## config.mk

```make
export PLATFORM = ihp-sg13g2
export DESIGN_NAME = irq_source_ctrl
export DESIGN_NICKNAME = d
export VERILOG_FILES = /design/src/rtl/irq_source_ctrl.sv
export SDC_FILE = /design/constraint.sdc
export NUM_CORES = 1
export LEC_CHECK = 0
export BUFFER_PORTS_ARGS = -buffer_cell sg13g2_buf_2
export CAP_MARGIN = 25
export CORE_MARGIN = 35
export CORE_UTILIZATION = 50
export CTS_BUF_LIST = sg13g2_buf_16
export DETAILED_ROUTE_END_ITERATION = 12
export PLACE_DENSITY_LB_ADDON = 0.05
export SLEW_MARGIN = 15
export SYNTH_ARGS = -nofsm -noshare
export SYNTH_HDL_FRONTEND = slang
export SYNTH_SLANG_ARGS = --single-unit
```

## constraint.sdc

```tcl
create_clock -name CLK -period 1.2 [get_ports CLK]
set_clock_uncertainty 0.2 [all_clocks]
set_input_delay 0 -clock CLK [delete_from_list [all_inputs] [get_ports CLK]]
set_output_delay 0 -clock CLK [all_outputs]
set_load 0.05 [all_outputs]
```

## src/rtl/irq_source_ctrl.sv

```systemverilog
// Two-channel interrupt requester: event strobes (plus an optional periodic tick on
// channel 0) become level requests held until the CPU acks, with one-deep queueing.
module irq_source_ctrl #(
  parameter int unsigned TIMER_PERIOD = 0,
  parameter int unsigned CNT_W        = 8
) (
  input  logic             CLK,
  input  logic             RESET,
  input  logic [1:0]       EVENT_IN,
  input  logic [1:0]       IRQ_ACK,
  input  logic [1:0]       OVF_CLR,
  output logic [1:0]       IRQ_RAISE,
  output logic [CNT_W-1:0] OVF_COUNT0,
  output logic [CNT_W-1:0] OVF_COUNT1
);

  typedef enum logic [1:0] {
    ST_IDLE   = 2'd0,
    ST_RAISED = 2'd1,
    ST_ACKED  = 2'd2
  } state_t;

  localparam logic [CNT_W-1:0] CNT_MAX = {CNT_W{1'b1}};

  logic                  tick_s;
  logic [1:0]            event_s;
  logic [1:0]            ovf_inc_s;
  state_t [1:0]          state_q, state_d;
  logic [1:0]            pend_q, pend_d;
  logic [1:0][CNT_W-1:0] ovf_q, ovf_d;

  generate
    if (TIMER_PERIOD > 0) begin : g_timer
      localparam int unsigned      TW       = (TIMER_PERIOD > 1) ? $clog2(TIMER_PERIOD) : 1;
      localparam logic [TW-1:0]    TMR_LAST = TW'(TIMER_PERIOD - 1);
      logic [TW-1:0] tmr_q, tmr_d;

      always_comb begin
        if (tmr_q == TMR_LAST) begin
          tmr_d = '0;
        end else begin
          tmr_d = tmr_q + TW'(1);
        end
      end

      always_ff @(posedge CLK) begin
        if (RESET) begin
          tmr_q <= '0;
        end else begin
          tmr_q <= tmr_d;
        end
      end

      assign tick_s = (tmr_q == TMR_LAST);
    end else begin : g_no_timer
      assign tick_s = 1'b0;
    end
  endgenerate

  // A tick coinciding with a channel-0 strobe is deliberately a single event.
  assign event_s = EVENT_IN | {1'b0, tick_s};

  always_ff @(posedge CLK) begin
    if (RESET) begin
      for (int i = 0; i < 2; i++) begin
        state_q[i] <= ST_IDLE;
      end
      pend_q <= 2'b00;
      ovf_q  <= '0;
    end else begin
      state_q <= state_d;
      pend_q  <= pend_d;
      ovf_q   <= ovf_d;
    end
  end

  always_comb begin
    state_d   = state_q;
    pend_d    = pend_q;
    ovf_inc_s = 2'b00;
    for (int i = 0; i < 2; i++) begin
      case (state_q[i])
        ST_IDLE: begin
          if (event_s[i]) begin
            state_d[i] = ST_RAISED;
          end else begin
            state_d[i] = ST_IDLE;
          end
        end
        ST_RAISED: begin
          if (IRQ_ACK[i]) begin
            state_d[i] = ST_ACKED;
          end else begin
            state_d[i] = ST_RAISED;
          end
          if (event_s[i]) begin
            if (pend_q[i]) begin
              ovf_inc_s[i] = 1'b1;
            end else begin
              pend_d[i] = 1'b1;
            end
          end else begin
            pend_d[i] = pend_q[i];
          end
        end
        ST_ACKED: begin
          if (IRQ_ACK[i]) begin
            state_d[i] = ST_ACKED;
            if (event_s[i] && pend_q[i]) begin
              ovf_inc_s[i] = 1'b1;
            end else if (event_s[i]) begin
              pend_d[i] = 1'b1;
            end else begin
              pend_d[i] = pend_q[i];
            end
          end else if (pend_q[i]) begin
            // Queued event is consumed by the re-raise; a same-cycle event refills the slot.
            state_d[i] = ST_RAISED;
            pend_d[i]  = event_s[i];
          end else if (event_s[i]) begin
            state_d[i] = ST_RAISED;
            pend_d[i]  = 1'b0;
          end else begin
            state_d[i] = ST_IDLE;
          end
        end
        default: begin
          state_d[i] = ST_IDLE;
          pend_d[i]  = 1'b0;
        end
      endcase
    end
  end

  always_comb begin
    ovf_d = ovf_q;
    for (int i = 0; i < 2; i++) begin
      if (OVF_CLR[i]) begin
        ovf_d[i] = ovf_inc_s[i] ? CNT_W'(1) : '0;
      end else if (ovf_inc_s[i] && (ovf_q[i] != CNT_MAX)) begin
        ovf_d[i] = ovf_q[i] + CNT_W'(1);
      end else begin
        ovf_d[i] = ovf_q[i];
      end
    end
  end

  always_comb begin
    IRQ_RAISE = 2'b00;
    for (int i = 0; i < 2; i++) begin
      IRQ_RAISE[i] = (state_q[i] == ST_RAISED);
    end
  end

  assign OVF_COUNT0 = ovf_q[0];
  assign OVF_COUNT1 = ovf_q[1];

endmodule

```

==> flow_summary.ini, run 1 <==
[floorplan]
core-area_um2 = 4349
well_tap_count = 0
ios = 26
start_util_pct = 52.77
die-area_um2 = 18980
row_count = 17
fp.dieW_um = 137.8
chipHeight_um = 137.8

[critical_path]
worst-r2r-cell-count = 5
end_kind = flip-flop
crit_type = reg -> reg
r2r_setup_slack_ns = 0.01
start_kind = flip-flop
crit_required_ns = 1.01
worst_ep_arrival_time_ns = 1.00
crit_fanout = 5

[drt]
drt_iter0_drc = 85
via_count = 1247
wl_per_cell_um = 21.97
via_per_inst = 5.592
drt_pass1_iterations = 4
drc = 0
postRouteAntennaNets = 0
drt_wl_total_um = 4900

[sta]
fmax_mhz = 842.3
drv_fanout = 0
period_share_pct = 98.93
slew_violations = 0
timing.final.hold_violations = 0
period_needed_ns = 1.187
timing.slew.headroom_pct = 91.25
rsz0062_at_grt = true
setup_violations = 0
setup_tns_ns = 0
worstMarginPinSlew_ns = 0.2194
setup_ws_ns = 0.01280

[yosys]
synth_cell_types = 28
synth-simple-area-share_pct = 29.96
synth_cells = 145
synthMuxAreaShare_pct = 3.162
synth_seq_cells = 22
synth-xor-area-share_pct = 0.6324
avgSynthCellArea_um2 = 15.83
seq_area_frac_synth_pct = 46.96
netlist_area_um2 = 2295
synth_comb_area_leader = simple AND/OR/NAND/NOR gates
ys.warnings.count = 1
synth_compound_area_share_pct = 13.83

[clock_network]
cts_buffers = 5
cts_tree = built
htree_num_levels = 2
cts_sinks = 22
clk_latency_ns = 0.13
clockBufferDepth = 2
clk_pin_slew_ns = 0.02
cts_root_buf = buf_16

[job]
max_cap_viol_count = 0

[pwr]
peakVddDrop_uv = 10410
finalPower_uw = 2003
power_density_nw_per_um2 = 627.6
power.leakage_uw = 0.09445

[finish]
num-nets-final = 231
num_antenna_cells = 0
area_delta_synth_final_pct = 39.05
layout-drive-gt1-share_pct = 22.87

[global_routing]
grt_antenna_before_repair = 0
grt_max_degree = 8
grt_pass1_vias = 1234
grt_pass1_wl_um = 7516
overflow = 0
track_usage_pct = 3.475

[placed_design]
pre_cts_slack_ns = 0.03341
post-dp-hpwl_um = 3735
place.gp.congestion = 0.4826
portBuffers = 25

[min_path]
min_path_type = in -> reg
whs_path_depth = 5

[outcome]
status = completed
-- cell type report --
type,instances,area [um^2]
timing repair buffer,55,526.2
inverter,12,65.32
tie,22,159.7
clock buffer,5,226.8
clock inverter,2,10.89
multi-input combinational,105,1103
sequential,22,1100
fill,197,1158
-- layout by cell type (no fill, tap or decap), types with 2 or more instances in the layout --
cell type	count
buf_2	26
tiehi	22
buf_1	21
a21oi_1	18
inv_1	14
dfrbpq_2	12
dfrbpq_1	10
nor2_1	10
nor3_1	8
nand3_1	8
and4_1	7
dlygate4sd3_1	7
nand2b_1	6
and2_1	5
buf_16	5
mux2_1	4
a221oi_1	4
nor2b_1	4
nand2_1	4
or2_1	3
nand4_1	3
a21o_1	3
and3_1	3
nand3b_1	2
a21oi_2	2
nor4_1	2
o21ai_1	2
-- routing by layer --
metal   share of wire, %  wire length [um]  track usage, %  vias up
Metal5                 0                 0               0        -
Metal4               2.1               102               0        0
Metal3                41              2017           5.446       29
Metal2                57              2780           8.806      547
Metal1                 -                 -               -      671
-- power by group --
part           total, uW  internal, uW  switching, uW
clock                847           611            236
combinational        132          59.8           72.0
sequential          1020          1020           7.86
-- sequential cells by signal (all words and copies together) (netlist names) --
name	flops
OVF_COUNT0	8
OVF_COUNT1	8
pend_q	2
state_q	4
-- cells by family (layout without fill, tap and decap cells) --
family,count (synthesis),after routing
buffers and inverters,17,74
XOR/XNOR,1,1
other,1,22
AO/OA/AOI/OAI,30,30
AND/OR/NAND/NOR,70,70
multiplexers,4,4
flip-flops,22,22
-- cell usage after synthesis --
| library cell | instances | area [um^2] |
|---|---|---|
| nor4_2 | 1 | 21.77 |
| nand2_1 | 5 | 36.29 |
| a22oi_1 | 1 | 10.85 |
| a21o_1 | 3 | 38.10 |
| nand3_1 | 8 | 72.58 |
| inv_1 | 12 | 65.32 |
| and2_1 | 6 | 54.43 |
| or2_2 | 1 | 10.89 |
| a21oi_1 | 18 | 163.3 |
| buf_1 | 4 | 29.03 |
| buf_8 | 1 | 23.59 |
| nand3b_1 | 2 | 25.40 |
| and4_1 | 7 | 101.6 |
| nand2b_1 | 7 | 63.50 |
| a21oi_2 | 2 | 29.03 |
| nor3_1 | 8 | 72.58 |
| xnor2_1 | 1 | 14.52 |
| o21ai_1 | 2 | 18.14 |
| a221oi_1 | 4 | 58.06 |
| nand4_1 | 3 | 32.66 |
| dfrbpq_1 | 22 | 1078 |
| nor2_1 | 10 | 72.58 |
| nor2b_1 | 4 | 36.29 |
| or2_1 | 3 | 27.22 |
| and3_1 | 3 | 38.10 |
| nor4_1 | 2 | 21.77 |
| tiehi | 1 | 7.258 |
| mux2_1 | 4 | 72.58 |
-- critical path, cell delays in order (launching register included) --
cell      delay (ns)
dfrbpq_2        0.21
buf_1           0.10
nand2b_2        0.09
a221oi_1        0.25
a21o_1          0.16
a21oi_1         0.05
-- metrics by stage --
stage               hold WS, ns  utilization [%]  instance area [um^2]  std cells
detailed placement     -0.03179            62.95                  2738        200
CTS                    0.009826            71.42                  3106        215
finish                 0.001951            73.38                  3192        223
global placement       -0.03687            62.95                  2738        200
floorplan               -0.1145                -                  2462        166
global route           0.009416            73.38                  3192        223
-- final timing paths --
| path | start | to |
|---|---|---|
| min reg2reg | OVF_COUNT0[7] | OVF_COUNT0[7] |
| max reg2reg | state_q[2] | OVF_COUNT1[1] |
| max | state_q[2] | OVF_COUNT1[1] |
| min | EVENT_IN[0] | OVF_COUNT0[2] |
-- timing repair --
action | CTS | global route
endpoints found under the hold margin | 18 | 0
setup endpoints to repair | 0 | 9
gates resized for setup | 0 | 9
hold buffers | 8 | 0
setup buffers | 0 | 9
(Power assumes the default switching activity.)
==> run 2, diff against run 1 <==
Settings changed: PLACE_DENSITY set to 0.77, PLACE_DENSITY_LB_ADDON 0.05 to not set.
==> run 2 against run 1 <==
Net effect:
- the flow now finishes with violations (hold timing)
- cell count increased by 1.8%
- hold slack got worse by 0.014 ns
- fmax about the same
- design area increased by 3.3%
==> flow_summary.ini, run 2 (synthesized netlist as in run 1, its figures left out) <==
[sta]
drv_fanout = 0
timing.final.hold_violations = 1
setup_ws_ns = 0.01340
slew_violations = 0
worstMarginPinSlew_ns = 0.2249
rsz0062_at_grt = true
fmax_mhz = 842.7
timing.slew.headroom_pct = 91.03
period_needed_ns = 1.187
hold_ws_ns = -0.01178
period_share_pct = 98.88
setup_violations = 0

[finish]
fillCellCount = 183
mostFrequentLayoutCells = buf_2, tiehi, a21oi_1, buf_1
postLayoutCoreUtil_pct = 75.80
area_delta_synth_final_pct = 43.64
num_antenna_cells = 0
finalNonFillerCells = 227
num-nets-final = 235
layout-drive-gt1-share_pct = 22.91
final_common_cell = buf_2

[drt]
drt_wl_total_um = 5525
wl_per_cell_um = 24.34
drt_iter0_drc = 93
postRouteAntennaNets = 0
via_per_inst = 5.692
drc = 0
drt_pass1_iterations = 4
via_count = 1292

[floorplan]
well_tap_count = 0
ios = 26
fp.dieW_um = 137.8
row_count = 17
core-area_um2 = 4349
start_util_pct = 52.77
die-area_um2 = 18980
chipHeight_um = 137.8

[clock_network]
cts_sinks = 22
cts_root_buf = buf_16
clk_latency_ns = 0.13
clk_pin_slew_ns = 0.02
cts_tree = built
clockBufferDepth = 2
htree_num_levels = 2
cts_buffers = 5

[global_routing]
grt_max_degree = 9
grt_antenna_before_repair = 0
grt_use_metal2_pct = 10.37
grt_pass1_vias = 1226
track_usage_pct = 3.730
gr-max-usage-layer = Metal2
grt_pass1_wl_um = 8085
use_metal4_pct = 0
globalRoutemetal3Util_pct = 5.118
overflow = 0

[placed_design]
portBuffers = 25
post-dp-hpwl_um = 3865
pre_cts_slack_ns = -0.01023
place_inst = 199
place.gp.congestion = 0.4895

[pwr]
peakVddDrop_uv = 14370
power_density_nw_per_um2 = 613.0
power.leakage_uw = 0.09191

[outcome]
violations = hold timing
status = finished, violations left

[critical_path]
crit_fanout = 3
start_kind = flip-flop
end_kind = flip-flop
crit_required_ns = 1.01
worst_ep_arrival_time_ns = 1.00
crit_type = reg -> reg

[min_path]
min_path_type = in -> reg

[job]
max_cap_viol_count = 0
[run 2: cell count changes in the layout (fill, tap and decap cells not counted), sizes merged]
cell	previous run	this run
dlygate4sd3	7	14
buf	53	50
[run 2: where the power goes]
part,switching (uW),internal (uW)
sequential,9.20,1010
clock,238,611
combinational,76.6,70.9
[run 2: worst paths after layout]
kind                               startpoint  cells past startpoint            end  slack, ns
worst max-delay path               state_q[1]                      5  OVF_COUNT0[1]       0.01
worst max register to register     state_q[1]                      5  OVF_COUNT0[1]       0.01
worst min register to register  OVF_COUNT0[7]                      2  OVF_COUNT0[7]       0.13
worst min-delay path              EVENT_IN[0]                      4      pend_q[0]      -0.01
[run 2: cell type report]
cell class / instances / area [um^2] / area share [%]
multi-input combinational: 105 / 1116 / 33.85
sequential: 22 / 1096 / 33.24
timing repair buffer: 59 / 622.3 / 18.88
clock buffer: 5 / 226.8 / 6.879
tie: 22 / 159.7 / 4.843
inverter: 12 / 65.32 / 1.981
clock inverter: 2 / 10.89 / 0.3302
[run 2: critical path, cell delays in order, from the launching register on]
cell and delay, ns:
dfrbpq_1 0.21, nand3b_1 0.14, buf_1 0.11, a221oi_1 0.19
a21o_1 0.15, a21oi_1 0.06
[run 2: routing by layer]
layer   up-vias  wire (um)
Metal1      674          -
Metal2      571       3375
Metal3       47       1947
Metal4        0        202
Metal5        -          0
[run 2: what timing repair did]
item,CTS,global route
hold buffers,13,2
hold endpoints to repair,16,2
setup endpoints to repair,2,11
pin swaps,4,9
gates resized for setup,2,7
setup buffers,0,7
[run 2: per-stage QoR]
| step | power, uW | area [um^2] | setup TNS, ns |
|---|---|---|---|
| finish | 2021 | 3297 | 0 |
| global route | 2066 | 3297 | -0.2430 |
| CTS | 2008 | 3184 | 0 |
| detailed placement | 1134 | 2731 | -0.01023 |
| global placement | 1129 | 2731 | 0 |
| floorplan | 1099 | 2462 | 0 |
==> run 3, diff against run 2 <==
Settings changed: CORE_UTILIZATION 50 to 54, PLACE_DENSITY 0.77 to 0.79.
Clock period 1.2 ns to 1.1 ns, I/O delays scaled along.
==> run 3 against run 2 <==
Net effect:
- worst setup slack got worse by 0.13 ns
- first-iteration DRC count increased by 40%
- via count increased by 13%
- core utilization increased by 12 points
- critical endpoint is now OVF_COUNT0[5]
- global-route usage increased by 0.73 points
- register-to-register slack got worse by 0.13 ns
- hold slack improved by 0.067 ns
- the run ends with setup timing unresolved
- combinational power increased by 15%
- clock power increased by 10%
- wire length increased by 20%
- largest cell class unchanged
- fmax decreased by 2.5%
==> flow_summary.ini, run 3 (synthesized netlist as in run 1, its figures left out) <==
[placed_design]
place.gp.congestion = 0.4873
portBuffers = 25
post-dp-hpwl_um = 4105
pre_cts_slack_ns = -0.07757
place_inst = 209

[critical_path]
crit_required_ns = 0.91
crit_fanout = 4
end_kind = flip-flop
worst_ep_arrival_time_ns = 1.03
start_kind = flip-flop
crit_type = reg -> reg

[pwr]
power_density_nw_per_um2 = 646.1
clockPowerShare_pct = 42.1
p_int_uw = 1855
p_sw_share_pct = 16.71
share_comb_of_total_power_pct = 7.6
peakVddDrop_uv = 7594
power.leakage_uw = 0.06326
p_switching_uw = 372.1
power_frac_seq_pct = 50.3

[finish]
finalNonFillerCells = 239
area_delta_synth_final_pct = 50.20
num_antenna_cells = 0
final_common_cell = buf_2
layout-drive-gt1-share_pct = 33.47
fillCellCount = 112
mostFrequentLayoutCells = buf_2, buf_1, tiehi, dfrbpq_2, inv_1
num-nets-final = 246

[floorplan]
fp.dieW_um = 135.2
die-area_um2 = 18280
ios = 26
core-area_um2 = 3919
chipHeight_um = 135.2
start_util_pct = 58.56
row_count = 16
well_tap_count = 0

[clock_network]
clockBufferDepth = 2
htree_num_levels = 2
clk_pin_slew_ns = 0.02
cts_buffers = 5
cts_tree = built
cts_sinks = 22
clk_latency_ns = 0.13
cts_root_buf = buf_16

[drt]
postRouteAntennaNets = 0
wl_per_cell_um = 27.68
drt_wl_total_um = 6616
drt_pass1_iterations = 4
via_count = 1456
drc = 0
via_per_inst = 6.092
drt_iter0_drc = 130

[sta]
period_needed_ns = 1.217
timing.slew.headroom_pct = 90.46
setup_violations = 17
timing.final.hold_violations = 0
setup_tns_ns = -0.9758
setup_ws_ns = -0.1171
hold_ws_ns = 0.05524
slew_violations = 0
fmax_mhz = 821.6
worstMarginPinSlew_ns = 0.2392
rsz0062_at_grt = true
period_share_pct = 110.6
drv_fanout = 0

[global_routing]
overflow = 0
grt_pass1_wl_um = 8884
grt_pass1_vias = 1337
track_usage_pct = 4.461
grt_antenna_before_repair = 0
grt_max_degree = 9

[outcome]
violations = setup timing
status = finished, violations left

[min_path]
min_path_type = in -> reg

[job]
max_cap_viol_count = 0
-- run 3: layout make-up --
cell class	instances	area, um^2	share of cell area, %
clock buffers	5	226.8	6.579
clock inverters	3	16.33	0.4737
inverters	12	65.32	1.895
multi-input cells	105	1185	34.37
flip-flops and latches	22	1114	32.32
tie cells	22	159.7	4.632
repair buffers	70	680.4	19.74
-- run 3: path summary, 6_finish.rpt --
kind                    to  depth (start not counted)          start  slack, ns
max          OVF_COUNT0[5]                          4     state_q[0]      -0.12
min             state_q[2]                          4    EVENT_IN[1]       0.06
max reg2reg  OVF_COUNT0[5]                          4     state_q[0]      -0.12
min reg2reg  OVF_COUNT0[4]                          2  OVF_COUNT0[4]       0.12
-- run 3: repair_timing --
action / CTS / global route
pin swaps: 20 / 17
endpoints found under the setup margin: 15 / 18
setup buffers: 9 / 6
resized for setup: 12 / 14
endpoints found under the hold margin: 12 / 0
hold buffers: 9 / 0
-- run 3: per-layer routing --
metal / global-route usage (%) / vias up / wire, um
Metal5: 0 / - / 0
Metal4: 0.1994 / 0 / 342
Metal2: 12.51 / 697 / 3857
Metal1: - / 701 / -
Metal3: 5.882 / 58 / 2416
-- run 3: power groups by stage --
stage | clock network (uW) | registers [uW] | logic (uW)
2_1_floorplan | 0 | 1130 | 75.1
3_3_place_gp | 0 | 1120 | 117
3_5_place_dp | 0 | 1120 | 121
4_1_cts | 937 | 1120 | 149
5_1_grt | 967 | 1120 | 180
6_report | 938 | 1120 | 170
-- run 3: per-stage QoR --
stage | cell area, um^2 | util [%] | total power (uW)
after detailed placement | 2830 | 72.22 | 1244
after floorplan | 2489 | - | 1201
final | 3447 | 87.96 | 2227
after global placement | 2830 | 72.22 | 1239
after global routing | 3447 | 87.96 | 2268
after CTS | 3322 | 84.77 | 2204
-- run 3: critical path, stage by stage, from the launching register on --
cell	delay, ns
dfrbpq_2	0.18
nand3b_1	0.18
a21oi_2	0.14
and4_2	0.22
mux2_1	0.18
